File: src/rtl/sid_bus_regs.sv
// Bus-side register file for a SID-style sound chip: write-only voice and filter
// fields, readback of the analogue sources, and a decaying data-bus latch.
module sid_bus_regs #(
  parameter int unsigned BUS_DECAY = 8191
) (
  input  logic        clk,
  input  logic        n_reset,
  input  logic        clk_en,
  input  logic        cs_n,
  input  logic        rw,
  input  logic [4:0]  addr,
  input  logic [7:0]  d_in,
  output logic [7:0]  d_out,
  input  logic [7:0]  osc3,
  input  logic [7:0]  env3,
  input  logic [7:0]  potx,
  input  logic [7:0]  poty,
  output logic [15:0] r_freq     [0:2],
  output logic [11:0] r_pw       [0:2],
  output logic        r_noise    [0:2],
  output logic        r_pulse    [0:2],
  output logic        r_saw      [0:2],
  output logic        r_triangle [0:2],
  output logic        r_test     [0:2],
  output logic        r_ring     [0:2],
  output logic        r_sync     [0:2],
  output logic        r_gate     [0:2],
  output logic [3:0]  r_atk      [0:2],
  output logic [3:0]  r_dcy      [0:2],
  output logic [3:0]  r_stn      [0:2],
  output logic [3:0]  r_rls      [0:2],
  output logic [10:0] f_fc,
  output logic [3:0]  f_res,
  output logic [3:0]  f_filt,
  output logic [3:0]  f_mode,
  output logic [3:0]  f_vol
);

  localparam int unsigned ADDR_W  = 5;
  localparam int unsigned DATA_W  = 8;
  localparam int unsigned CNT_MIN = 13;
  localparam int unsigned CNT_W   = ($clog2(BUS_DECAY + 1) > CNT_MIN) ?
                                    $clog2(BUS_DECAY + 1) : CNT_MIN;
  localparam int NUM_VOICES   = 3;
  localparam int VOICE_STRIDE = 7;

  logic              wr_c;
  logic              rd_c;
  logic              src_hit_c;
  logic              load_c;
  logic [DATA_W-1:0] rd_data_c;
  logic [DATA_W-1:0] load_data_c;
  logic [DATA_W-1:0] latch;
  logic [CNT_W-1:0]  cnt;

  // Access decode and read-data mux; unmapped reads return the pre-update latch.
  always_comb begin
    wr_c      = clk_en & ~cs_n & ~rw;
    rd_c      = clk_en & ~cs_n & rw;
    src_hit_c = 1'b1;
    rd_data_c = latch;
    case (addr)
      5'h19:   rd_data_c = potx;
      5'h1A:   rd_data_c = poty;
      5'h1B:   rd_data_c = osc3;
      5'h1C:   rd_data_c = env3;
      default: src_hit_c = 1'b0;
    endcase
    load_c      = wr_c | (rd_c & src_hit_c);
    load_data_c = wr_c ? d_in : rd_data_c;
  end

  // Bus latch with decay; a load on the expiry tick takes priority over the clear.
  always_ff @(posedge clk or negedge n_reset) begin
    if (!n_reset) begin
      latch <= '0;
      cnt   <= '0;
    end else if (load_c) begin
      latch <= load_data_c;
      cnt   <= CNT_W'(BUS_DECAY);
    end else if (clk_en && (cnt != '0)) begin
      cnt <= cnt - CNT_W'(1);
      if (cnt == CNT_W'(1)) begin
        latch <= '0;
      end
    end
  end

  always_ff @(posedge clk or negedge n_reset) begin
    if (!n_reset) begin
      d_out <= '0;
    end else if (rd_c) begin
      d_out <= rd_data_c;
    end
  end

  // Per-voice fields at base 7*v.
  always_ff @(posedge clk or negedge n_reset) begin
    if (!n_reset) begin
      for (int v = 0; v < NUM_VOICES; v++) begin
        r_freq[v]     <= '0;
        r_pw[v]       <= '0;
        r_noise[v]    <= 1'b0;
        r_pulse[v]    <= 1'b0;
        r_saw[v]      <= 1'b0;
        r_triangle[v] <= 1'b0;
        r_test[v]     <= 1'b0;
        r_ring[v]     <= 1'b0;
        r_sync[v]     <= 1'b0;
        r_gate[v]     <= 1'b0;
        r_atk[v]      <= '0;
        r_dcy[v]      <= '0;
        r_stn[v]      <= '0;
        r_rls[v]      <= '0;
      end
    end else if (wr_c) begin
      for (int v = 0; v < NUM_VOICES; v++) begin
        if (addr == ADDR_W'(VOICE_STRIDE * v)) begin
          r_freq[v][7:0] <= d_in;
        end
        if (addr == ADDR_W'(VOICE_STRIDE * v + 1)) begin
          r_freq[v][15:8] <= d_in;
        end
        if (addr == ADDR_W'(VOICE_STRIDE * v + 2)) begin
          r_pw[v][7:0] <= d_in;
        end
        if (addr == ADDR_W'(VOICE_STRIDE * v + 3)) begin
          r_pw[v][11:8] <= d_in[3:0];
        end
        if (addr == ADDR_W'(VOICE_STRIDE * v + 4)) begin
          r_noise[v]    <= d_in[7];
          r_pulse[v]    <= d_in[6];
          r_saw[v]      <= d_in[5];
          r_triangle[v] <= d_in[4];
          r_test[v]     <= d_in[3];
          r_ring[v]     <= d_in[2];
          r_sync[v]     <= d_in[1];
          r_gate[v]     <= d_in[0];
        end
        if (addr == ADDR_W'(VOICE_STRIDE * v + 5)) begin
          r_atk[v] <= d_in[7:4];
          r_dcy[v] <= d_in[3:0];
        end
        if (addr == ADDR_W'(VOICE_STRIDE * v + 6)) begin
          r_stn[v] <= d_in[7:4];
          r_rls[v] <= d_in[3:0];
        end
      end
    end
  end

  // Filter and volume fields.
  always_ff @(posedge clk or negedge n_reset) begin
    if (!n_reset) begin
      f_fc   <= '0;
      f_res  <= '0;
      f_filt <= '0;
      f_mode <= '0;
      f_vol  <= '0;
    end else if (wr_c) begin
      case (addr)
        5'h15:   f_fc[2:0]  <= d_in[2:0];
        5'h16:   f_fc[10:3] <= d_in;
        5'h17: begin
          f_res  <= d_in[7:4];
          f_filt <= d_in[3:0];
        end
        5'h18: begin
          f_mode <= d_in[7:4];
          f_vol  <= d_in[3:0];
        end
        default: ;
      endcase
    end
  end

endmodule

File: config.mk
export PLATFORM = asap7
export DESIGN_NAME = sid_bus_regs
export DESIGN_NICKNAME = d
export VERILOG_FILES = /design/src/rtl/sid_bus_regs.sv
export SDC_FILE = /design/constraint.sdc
export NUM_CORES = 1
export LEC_CHECK = 0
export ABC_AREA = 1
export BUFFER_PORTS_ARGS = -buffer_cell BUFx2_ASAP7_75t_R
export CORE_MARGIN = 1.2
export CORE_UTILIZATION = 56
export CORNER = BC
export CTS_CLUSTER_SIZE = 8
export DETAILED_ROUTE_END_ITERATION = 16
export PLACE_DENSITY = 0.89
export SLEW_MARGIN = 30
export SYNTH_ARGS = -nofsm -noshare
export SYNTH_HDL_FRONTEND = slang
export SYNTH_SLANG_ARGS = --single-unit
File: constraint.sdc
# times in ps, capacitances in fF
create_clock -name clk -period 255 [get_ports clk]
set_input_delay 51 -clock clk [delete_from_list [all_inputs] [get_ports clk]]
set_output_delay 51 -clock clk [all_outputs]
set_load 5 [all_outputs]
==> results of run 1 <==
cells in the mapped netlist (all sizes together):
cell	n	area share
AO31	1	0.0015
TIEHI	1	0.00028
OAI21	20	0.015
AND3	9	0.0051
NAND2	68	0.046
NAND3	4	0.0042
INV	249	0.072
NOR3	34	0.035
AND2	5	0.0032
DFFASRHQN	212	0.52
AO21	197	0.11
NOR2	234	0.14
OR2	3	0.0017
OR3	1	0.00057
BUF	49	0.030
OR4	5	0.0033
XNOR2	1	0.0010
AOI21	14	0.011
worst max-delay path: stages (launching register included):
cell and delay (ps):
DFFASRHQNx1_ASAP7_75t_R 57, NAND2x2_ASAP7_75t_R 26, NOR2x2_ASAP7_75t_R 19, NAND2x1_ASAP7_75t_R 15, OAI21x1_ASAP7_75t_R 26, NOR2x1_ASAP7_75t_R 29, NAND2x1_ASAP7_75t_R 14, INVx1_ASAP7_75t_R 14
NOR2x1_ASAP7_75t_R 10, NAND2x1_ASAP7_75t_R 10
per-stage QoR:
step | setup slack [ps] | instances
finish | 12.79 | 1697
global route | 7.761 | 1697
CTS | 15.87 | 1696
detailed placement | 14.47 | 1663
global placement | 19.57 | 1663
floorplan | 38.97 | 1318
flip-flops by register name, indices dropped and copies added (netlist names):
signal,cells
r_freq,48
r_pw,36
cnt,13
r_atk,12
r_dcy,12
r_rls,12
r_stn,12
f_fc,11
d_out,8
latch,8
f_filt,4
f_mode,4
f_res,4
f_vol,4
r_gate,3
r_noise,3
r_pulse,3
r_ring,3
r_saw,3
r_sync,3
r_test,3
r_triangle,3
repair_timing:
action,in CTS,in global routing
setup endpoints to repair,0,0
hold buffers,1,1
hold endpoints to repair,34,1
worst max-delay path by stage:
stage / cells past startpoint / slack [ps] / to / startpoint
finish: 9 / 13 / cnt[10]$_DFFE_PN0P_ / cnt[0]$_DFFE_PN0P_
global route: 9 / 8 / cnt[10]$_DFFE_PN0P_ / cnt[0]$_DFFE_PN0P_
CTS: 9 / 16 / cnt[10]$_DFFE_PN0P_ / cnt[0]$_DFFE_PN0P_
detailed placement: 9 / 14 / r_dcy[5]$_DFFE_PN0P_ / clk_en
global placement: 9 / 20 / r_dcy[4]$_DFFE_PN0P_ / clk_en
floorplan: 9 / 39 / cnt[10]$_DFFE_PN0P_ / cnt[0]$_DFFE_PN0P_
layout make-up:
class                           instances  area (um2)  share of cell area
Sequential cell                       212       80.37              0.4274
Multi-Input combinational cell        596       57.74              0.3070
Timing Repair Buffer                  276       20.88              0.1110
Inverter                              249       11.02             0.05861
Tie cell                              212       9.273             0.04931
Clock buffer                           31       5.205             0.02768
Tap cell                              120       3.499             0.01861
Clock inverter                          1     0.07290           0.0003877
cells by family (layout without fill, tap and decap cells):
family,Yosys count,count (layout),synth area share
AO/OA/AOI/OAI,232,232,0.1404
buffers and inverters,298,557,0.1012
other,1,212,0.0002846
flip-flops,212,212,0.5229
XOR/XNOR,1,1,0.001043
AND/OR/NAND/NOR,363,363,0.2342
where the power goes:
part           switching, mW  leakage (nW)  internal, mW
registers             0.0612          22.4          1.00
clock network          0.419          4.54         0.527
logic                  0.473          59.0         0.237
layer usage:
layer / track usage / vias to the layer above / share of wire
M3: 0.2493 / 999 / 0.51
M4: 0.03503 / 163 / 0.15
M7: 0 / - / 0
M1: - / 4039 / -
M6: 0 / 0 / 0
M2: 0.2648 / 5926 / 0.31
M5: 0.02370 / 0 / 0.034
==> impl_results.md, run 1 <==
* Slew HR at 0.6925
* Clock latency of the later-clocked register in the worst-skew pair at 73 ps
* Number of sinks driven by the clock tree at 212
* Overall track demand over capacity in global routing at 0.1171
* Worst clock skew on the final layout at 4.959 ps
* Maximum resistive drop on vdd at 9.873 mV
* Port bufs at 240
* Area growth from synthesis to layout at 22.35%
* First-pass DRT Iterations at 3
* Area of the mapped netlist at 153.7 um2
* Min Tclk post-route at 242.2 ps
* Classification of the worst setup path: reg2reg
* Drt wl/cell at 2.074 um
* Yosys warning count at 1
* Highest attainable clock frequency at 4129 MHz
* Half-perimeter wire length after detailed placement at 2597 um
* DR WL M4 at 529 um
* TritonCTS buffer count at 30
* Final Net Count at 1627
* M2 WL at 1082 um
* Weighted congestion at the end of routability-driven global placement at 0.5642
* Depth of the worst hold-timing path at 3
* Leading cell types in the layout, fill and taps excluded: INVx1_ASAP7_75t_R, BUFx2_ASAP7_75t_R, NOR2x1_ASAP7_75t_R
* Transition time of the tightest slew-check pin at 98.40 ps
* Die X-Extent at 18.97 um
* Standby leakage power at 85.91 nW
* # setup viols final at 0
* RSZ-0062 raised after global routing: no
* Clk pin slew, worst setup/hold paths at 11 ps
* Detailed-routed wire length on M3 at 1786 um
* Most common library cell in the layout ignoring fill and taps: INVx1_ASAP7_75t_R
* HP Class: in2reg
* DRT iter0 DRCs at 208
* Final routed wirelength across all metal layers at 3519 um
* Min Hold Slack at 3.876 ps
* DRC viols at 0
* Global route total overflow at 0
* Post-layout instance area at 188.1 um2
* Clock buffer depth at 3
* Gates resized, CTS repair at 0
* Fraction of the yosys area taken by sequential cells at 0.5229
* #FFs+latches synth at 212
* Share of layout cells above drive strength 1 at 0.2264
* Terminus of the critical flop-to-flop path: cnt[10]$_DFFE_PN0P_
* R2R cell count at 9
* Wire length of the first global-routing pass at 5465 um
* Filler cell count at 1302
* Number of placement rows at 60
* TNS Setup at 0 ps
* Post-synthesis instance total at 1107
* Total number of vias at 11130
* Pins Over Slew Limit at 0
* Outcome: completed
* Total power at 2.719 mW
* Placeable core region at 267.7 um2
* Power density over the cells at 14460 nW/um2
* Largest net degree at the start of global routing at 52
* Critical Path Source Type: flop
* Finished Core Util at 0.7025
* Number of levels the H-tree was split into at 1
* Via count of the first global-routing pass at 10150
* Vertical die dimension at 18.97 um
* Final cycle utilization of the critical path at 0.9498
* Sink of the worst hold path: cnt[3]$_DFFE_PN0P_
* Post-CTS repair timing setup buffer count at 0
* Critical path required time at 310 ps
* Start point of the worst min-delay path: clk_en
* Number of nets still failing antenna checks after routing at 0
* Worst reg2reg path startpoint: cnt[0]$_DFFE_PN0P_
* TritonCTS clock tree: done
* Data arrival time of the worst path at 298 ps
* Via density at 6.557
* Average cell area after synthesis at 0.1388 um2
* Maximum net fanout on the critical path at 7
* Starting Density at 0.5742
* Diode insertion count for antenna repair at 0
* Worst reg-to-reg setup slack at 13 ps
* Clock tree root driver cell: BUFx4_ASAP7_75t_R
* Number of hold-slack violations in the final timing report at 0
* Total Die Area at 359.7 um2
* I/O pins at 241
* Cell variety after synth at 27
* Category of the worst setup path capture point: flop
* Number of violations of the max-capacitance limit at 0
* Post-place instance area at 182.6 um2
(Power assumes the default switching activity.)
==> inputs of run 2 (changes only) <==
Settings changed: ABC_AREA 1 to 0, SKIP_LAST_GASP set to 1.
==> impl_results.md, run 2 <==
* Outcome: finished, violations left
* Violated checks: hold timing
* Final cycle utilization of the critical path at 0.7981 (-0.1517)
* Slew HR at 0.5106 (-0.1818)
* DRT iter0 DRCs at 359 (+73%)
* Number of violations of the max-capacitance limit at 0 (unchanged)
* Ys async rst share at 1.000 (unchanged)
* Vertical die dimension at 18.60 um (-1.9%)
* Number of sinks driven by the clock tree at 212 (unchanged)
* TritonCTS clock tree: done
* R2R cell count at 5 (-4)
* Global route total overflow at 0 (unchanged)
* Number of levels the H-tree was split into at 1 (unchanged)
* First-pass DRT Iterations at 4 (+1)
* Cell variety after synth at 29 (+7.4%)
* Most common library cells after synthesis: DFFASRHQNx1_ASAP7_75t_R, INVx1_ASAP7_75t_R, AO21x1_ASAP7_75t_R
* Total Die Area at 346.1 um2 (-3.8%)
* Area of the mapped netlist at 147.0 um2 (-4.3%)
* Classification of the worst setup path: reg2out
* Diode insertion count for antenna repair at 0 (unchanged)
* Worst reg-to-reg setup slack at 60 ps (+48 ps)
* Leading cell types in the layout, fill and taps excluded: BUFx2_ASAP7_75t_R, DFFASRHQNx1_ASAP7_75t_R, TIEHIx1_ASAP7_75t_R
* # setup viols final at 0 (unchanged)
* Half-perimeter wire length after detailed placement at 2417 um (-6.9%)
* TritonCTS buffer count at 30 (unchanged)
* Number of hold-slack violations in the final timing report at 3 (+3)
* Total number of vias at 10810 (-2.9%)
* Maximum resistive drop on vdd at 9.780 mV (-0.95%)
* Fraction of the yosys area taken by sequential cells at 0.5466 (+0.02369)
* Maximum net fanout on the critical path at 2 (-5)
* Most common library cell in the layout ignoring fill and taps: BUFx2_ASAP7_75t_R
* Largest net degree at the start of global routing at 63 (+21%)
* Worst reg2reg path startpoint: cnt[9]$_DFFE_PN0P_
* Weighted congestion at the end of routability-driven global placement at 0.5457 (-3.3%)
* Min Tclk post-route at 203.5 ps (-38.69 ps)
* Worst clock skew on the final layout at 3.239 ps (-1.720 ps)
* Final non-filler cell total at 1593 (-6.1%)
* #FFs+latches synth at 212 (unchanged)
* Die X-Extent at 18.60 um (-1.9%)
* Final routed wirelength across all metal layers at 3384 um (-3.8%)
* Register name with the most flops: r_freq
* Share of the synthesized area in the top cell type at 0.5466 (+0.02369)
* Min Hold Slack at -1.130 ps (-5.006 ps)
* I/O pins at 241 (unchanged)
* Terminus of the critical flop-to-flop path: latch[7]$_DFFE_PN0P_
* Most used flip-flop cell after synthesis: DFFASRHQNx1_ASAP7_75t_R
* Yosys warning count at 1 (unchanged)
* Area leader, netlist: DFFASRHQNx1_ASAP7_75t_R
* Average cell area after synthesis at 0.1426 um2 (+2.7%)
* Instance count after placement with tap cells included at 1560 (-6.2%)
* Clock latency of the later-clocked register in the worst-skew pair at 73 ps (about the same)
* Category of the worst setup path capture point: output pin
* Filler cell count at 1262 (-3.1%)
* Standby leakage power at 96.60 nW (+12%)
* Cells taking the most area after synthesis: DFFASRHQNx1_ASAP7_75t_R, AO21x1_ASAP7_75t_R, NOR2x1_ASAP7_75t_R
* Number of flip-flops in the largest register at 48 (unchanged)
* RSZ-0062 raised after global routing: no
* Critical Path Source Type: flop
* Number of placement rows at 59 (-1.7%)
* Highest attainable clock frequency at 4914 MHz (+19%)
* Clock tree root driver cell: BUFx4_ASAP7_75t_R
* Post-CTS repair timing setup buffer count at 0 (unchanged)
* Power density over the cells at 18860 nW/um2 (+30%)
* Drt wl/cell at 2.124 um (+2.4%)
* Share of layout cells above drive strength 1 at 0.2597 (+0.03328)
* Number of nets still failing antenna checks after routing at 0 (unchanged)
* Placeable core region at 257.2 um2 (-3.9%)
* Most common cell in the synthesized netlist: DFFASRHQNx1_ASAP7_75t_R
* Post-synthesis instance total at 1031 (-6.9%)
* Final Net Count at 1525 (-6.3%)
* Pins Over Slew Limit at 0 (unchanged)
* Wire length of the first global-routing pass at 5236 um (-4.2%)
* Clock buffer depth at 3 (unchanged)
* Registers with the highest flip-flop counts: r_freq x48, r_pw x36, cnt x13
* Via count of the first global-routing pass at 9833 (-3.1%)
* DRC viols at 0 (unchanged)
* TNS Setup at 0 ps (unchanged)
* Overall track demand over capacity in global routing at 0.1156 (-0.001512)
* Port bufs at 240 (unchanged)
* HP Class: in2async
* Gates resized, CTS repair at 0 (unchanged)
* Area growth from synthesis to layout at 22.17%
* Starting Density at 0.5717 (-0.002503)
* Critical path required time at 204 ps (-106 ps)
* Via density at 6.783 (+3.5%)
* Data arrival time of the worst path at 153 ps (-145 ps)
* Transition time of the tightest slew-check pin at 156.6 ps (+58.19 ps)
* Clk pin slew, worst setup/hold paths at 10 ps (about the same)
## run 2: cell types whose count changed in the layout (fill, tap and decap cells not counted), sizes merged, moves of 9 or more
cell,before,now
INV,250,209
OA21,0,29
NOR2,234,161
XOR2,0,9
AND4,0,29
AND3,9,23
AOI21,14,3
AO21,197,164
AND2,5,14
NOR3,34,1
OAI21,20,0
NAND2,68,48
AND5,0,14
## run 2: cells by family (layout without fill, tap and decap cells)
family                 after synthesis  in the layout  synth area share
AO/OA/AOI/OAI                      221            221            0.1495
flip-flops                         212            212            0.5466
buffers and inverters              282            515            0.1033
other                                1            212         0.0002975
XOR/XNOR                             9              9          0.009817
AND/OR/NAND/NOR                    306            306            0.1905
## run 2: worst max-delay path by stage
stage	from	slack (ps)	cells after the start	to
CTS	r_pw[2]$_DFFE_PN0P_	49	2	r_pw[2]
floorplan	addr[1]	47	7	latch[0]$_DFFE_PN0P_
detailed placement	addr[0]	22	6	latch[3]$_DFFE_PN0P_
global route	r_pw[2]$_DFFE_PN0P_	44	2	r_pw[2]
global placement	addr[0]	24	7	d_out[4]$_DFFE_PN0P_
finish	r_pw[0]$_DFFE_PN0P_	51	2	r_pw[0]
## run 2: worst max-delay path, stage by stage (launching register included)
cell and delay [ps]:
DFFASRHQNx1_ASAP7_75t_R 46, INVx1_ASAP7_75t_R 13, BUFx2_ASAP7_75t_R 21
## run 2: repair_timing
item	in CTS	in global routing
endpoints found under the hold margin	3	0
setup endpoints to repair	0	0
hold buffers	1	0
## run 2: final cells by class
class                           instances  area, um2  share of cell area
Inverter                              208      9.098             0.05065
Sequential cell                       212      80.37              0.4474
Multi-Input combinational cell        536      51.44              0.2863
Tie cell                              212      9.273             0.05162
Clock inverter                          1    0.07290           0.0004058
Clock buffer                           31      5.205             0.02897
Tap cell                              118      3.441             0.01915
Timing Repair Buffer                  275      20.75              0.1155
## run 2: metrics by stage
step           setup slack (ps)  area, um2  utilization  hold WS [ps]  total power [mW]
2_1_floorplan             47.30      156.3            -         34.10             2.175
3_3_place_gp              24.46      174.3       0.6776         48.08             2.448
3_5_place_dp              21.62      174.3       0.6776         48.11             2.462
4_1_cts                   49.22      179.6       0.6984         10.70             3.390
5_1_grt                   43.76      179.6       0.6984         6.241             3.479
6_report                  51.48      179.6       0.6984        -1.130             3.387
## run 2: metal layers
layer | vias up | routed length [um] | track usage | share of wire
M7 | - | 0 | 0 | 0
M6 | 0 | 0 | 0 | 0
M5 | 0 | 116 | 0.02340 | 0.034
M4 | 168 | 504 | 0.03365 | 0.15
M3 | 971 | 1695 | 0.2431 | 0.50
M2 | 5766 | 1067 | 0.2674 | 0.32
M1 | 3901 | - | - | -
## run 2: power breakdown
part / internal (mW) / switching (mW) / total (mW)
logic: 0.378 / 0.562 / 0.941
registers: 1.37 / 0.138 / 1.50
clock network: 0.528 / 0.416 / 0.944
==> inputs of run 3 (changes only) <==
Settings changed: CORE_UTILIZATION 56 to 50, PLACE_DENSITY 0.89 to 0.85.
Clock period 255 ps to 175 ps, I/O delays scaled along.
==> impl_results.md, run 3 (same netlist as run 2, synthesis figures left out) <==
* Wire length of the first global-routing pass at 6311 um (+21%)
* Transition time of the tightest slew-check pin at 106.2 ps (-50.44 ps)
* Total Die Area at 382.1 um2 (+10%)
* Classification of the worst setup path: reg2out
* Share of layout cells above drive strength 1 at 0.3893 (+0.1296)
* Maximum resistive drop on vdd at 12.68 mV (+30%)
* Area growth from synthesis to layout at 43.92%
* Final routed wirelength across all metal layers at 4394 um (+30%)
* Number of levels the H-tree was split into at 1 (unchanged)
* Critical Path Source Type: flop
* Port bufs at 240 (unchanged)
* Clock buffer depth at 3 (unchanged)
* Standby leakage power at 131.6 nW (+36%)
* Placeable core region at 285.7 um2 (+11%)
* DRT iter0 DRCs at 306 (-15%)
* Final non-filler cell total at 1894 (+19%)
* First-pass DRT Iterations at 4 (unchanged)
* Data arrival time of the worst path at 152 ps (about the same)
* Global route total overflow at 0 (unchanged)
* TritonCTS clock tree: done
* TNS Setup at -1241 ps (-1241 ps)
* DRC viols at 0 (unchanged)
* Clock latency of the later-clocked register in the worst-skew pair at 75 ps (+2 ps)
* Category of the worst setup path capture point: output pin
* Via count of the first global-routing pass at 11510 (+17%)
* Number of violations of the max-capacitance limit at 0 (unchanged)
* Minimum setup slack in the final design at -12.27 ps (-63.75 ps)
* Register name with the most flops: r_freq
* RSZ-0062 raised after global routing: yes
* Die X-Extent at 19.55 um (+5.1%)
* Slew HR at 0.6683 (+0.1576)
* Number of sinks driven by the clock tree at 212 (unchanged)
* HP Class: in2reg
* Largest net degree at the start of global routing at 28 (-56%)
* Overall track demand over capacity in global routing at 0.1283 (+0.01274)
* Min Tclk post-route at 187.3 ps
* Clk pin slew, worst setup/hold paths at 13 ps (+2 ps)
* Number of flip-flops in the largest register at 48 (unchanged)
* Instance count after placement with tap cells included at 1614 (+3.5%)
* Final cycle utilization of the critical path at 1.070
* Number of placement rows at 62 (+5.1%)
* Registers with the highest flip-flop counts: r_freq x48, r_pw x36, cnt x13
* I/O pins at 241 (unchanged)
* Outcome: finished, violations left
* Highest attainable clock frequency at 5340 MHz
* Vertical die dimension at 19.55 um (+5.1%)
* Final Net Count at 1820 (+19%)
* Pins Over Slew Limit at 0 (unchanged)
* Number of hold-slack violations in the final timing report at 0 (-3)
* TritonCTS buffer count at 30 (unchanged)
* Post-layout instance area at 211.6 um2 (+18%)
* Critical path required time at 140 ps (-64 ps)
* Diode insertion count for antenna repair at 0 (unchanged)
* Worst clock skew on the final layout at 5.304 ps (+2.066 ps)
* Total number of vias at 12840 (+19%)
* Maximum net fanout on the critical path at 2 (unchanged)
* Weighted congestion at the end of routability-driven global placement at 0.5542 (+1.6%)
* Number of nets still failing antenna checks after routing at 0 (unchanged)
* Drt wl/cell at 2.320 um (+9.2%)
* Via density at 6.777 (about the same)
* Most common library cell in the layout ignoring fill and taps: BUFx3_ASAP7_75t_R
* Clock tree root driver cell: BUFx4_ASAP7_75t_R
* # setup viols final at 199 (+199)
* Starting Density at 0.5148 (-0.05693)
* Leading cell types in the layout, fill and taps excluded: BUFx3_ASAP7_75t_R, DFFASRHQNx1_ASAP7_75t_R, TIEHIx1_ASAP7_75t_R
* Post-place instance area at 181.2 um2 (+4.0%)
* Violated checks: setup timing
* Power density over the cells at 26510 nW/um2 (+41%)
* Half-perimeter wire length after detailed placement at 2552 um (+5.6%)
run 3: cell count changes in the layout (fill, tap and decap cells not counted), moves of 2 or more:
cell,before,now
AND2x2_ASAP7_75t_R,14,12
AND2x4_ASAP7_75t_R,0,2
AND4x1_ASAP7_75t_R,29,26
AND4x2_ASAP7_75t_R,0,3
AND5x1_ASAP7_75t_R,14,12
AND5x2_ASAP7_75t_R,0,2
BUFx2_ASAP7_75t_R,240,58
BUFx3_ASAP7_75t_R,31,467
BUFx6f_ASAP7_75t_R,3,44
INVx1_ASAP7_75t_R,208,205
INVx2_ASAP7_75t_R,0,3
run 3: worst paths after layout:
path / from / slack (ps) / endpoint / depth (start not counted)
max in group asynchronous: n_reset / 119 / r_stn[8]$_DFFE_PN0P_ / 4
hold reg to reg: d_out[1]$_DFFE_PN0P_ / 49 / d_out[1]$_DFFE_PN0P_ / 2
hold / removal: d_in[7] / 8 / r_freq[23]$_DFFE_PN0P_ / 2
setup / recovery: f_vol[2]$_DFFE_PN0P_ / -12 / f_vol[2] / 2
setup reg to reg: cnt[6]$_DFFE_PN0P_ / -4 / cnt[11]$_DFFE_PN0P_ / 5
min in group asynchronous: n_reset / 11 / f_mode[2]$_DFFE_PN0P_ / 4
run 3: area by class of cell:
cell class                 instances  area [um2]
sequential                       212       80.37
fill                            1069       74.04
tie                              212       9.273
timing repair buffer             570       51.60
inverter                         208       9.142
multi-input combinational        536       52.08
tap                              124       3.616
clock inverter                     1     0.07290
clock buffer                      31       5.468
run 3: timing repair:
| item | CTS | global route |
|---|---|---|
| hold buffers | 9 | 1 |
| pin swaps | 13 | 11 |
| gates resized for setup | 194 | 9 |
| setup buffers | 173 | 65 |
| endpoints found under the hold margin | 46 | 1 |
| setup endpoints to repair | 201 | 201 |
run 3: per-stage QoR:
| step | hold WS (ps) | utilization | setup WS [ps] | power [mW] |
|---|---|---|---|---|
| 5_1_grt | 3.685 | 0.7408 | -17.01 | 5.737 |
| 3_5_place_dp | 48.11 | 0.6344 | -24.03 | 3.639 |
| 3_3_place_gp | 48.29 | 0.6344 | -21.01 | 3.623 |
| 6_report | 7.621 | 0.7408 | -12.27 | 5.610 |
| 2_1_floorplan | 18.10 | - | -1.860 | 3.174 |
| 4_1_cts | 0.4053 | 0.7197 | -12.96 | 5.431 |
run 3: critical path, stage by stage (launching register included):
cell and delay [ps]:
DFFASRHQNx1_ASAP7_75t_R 45, INVx1_ASAP7_75t_R 12, BUFx3_ASAP7_75t_R 18
run 3: layer usage:
layer / track usage / vias to the layer above / wire (um)
M4: 0.02903 / 186 / 601
M5: 0.02476 / 0 / 141
M6: 0 / 0 / 0
M2: 0.2792 / 6911 / 1269
M1: - / 4491 / -
M3: 0.2882 / 1248 / 2381
M7: 0 / - / 0
run 3: report_power, final:
group	internal, mW	total (mW)	switching [mW]
clock network	0.821	1.46	0.635
logic	0.995	2.01	1.01
registers	1.99	2.15	0.159
total	3.80	5.61	1.81
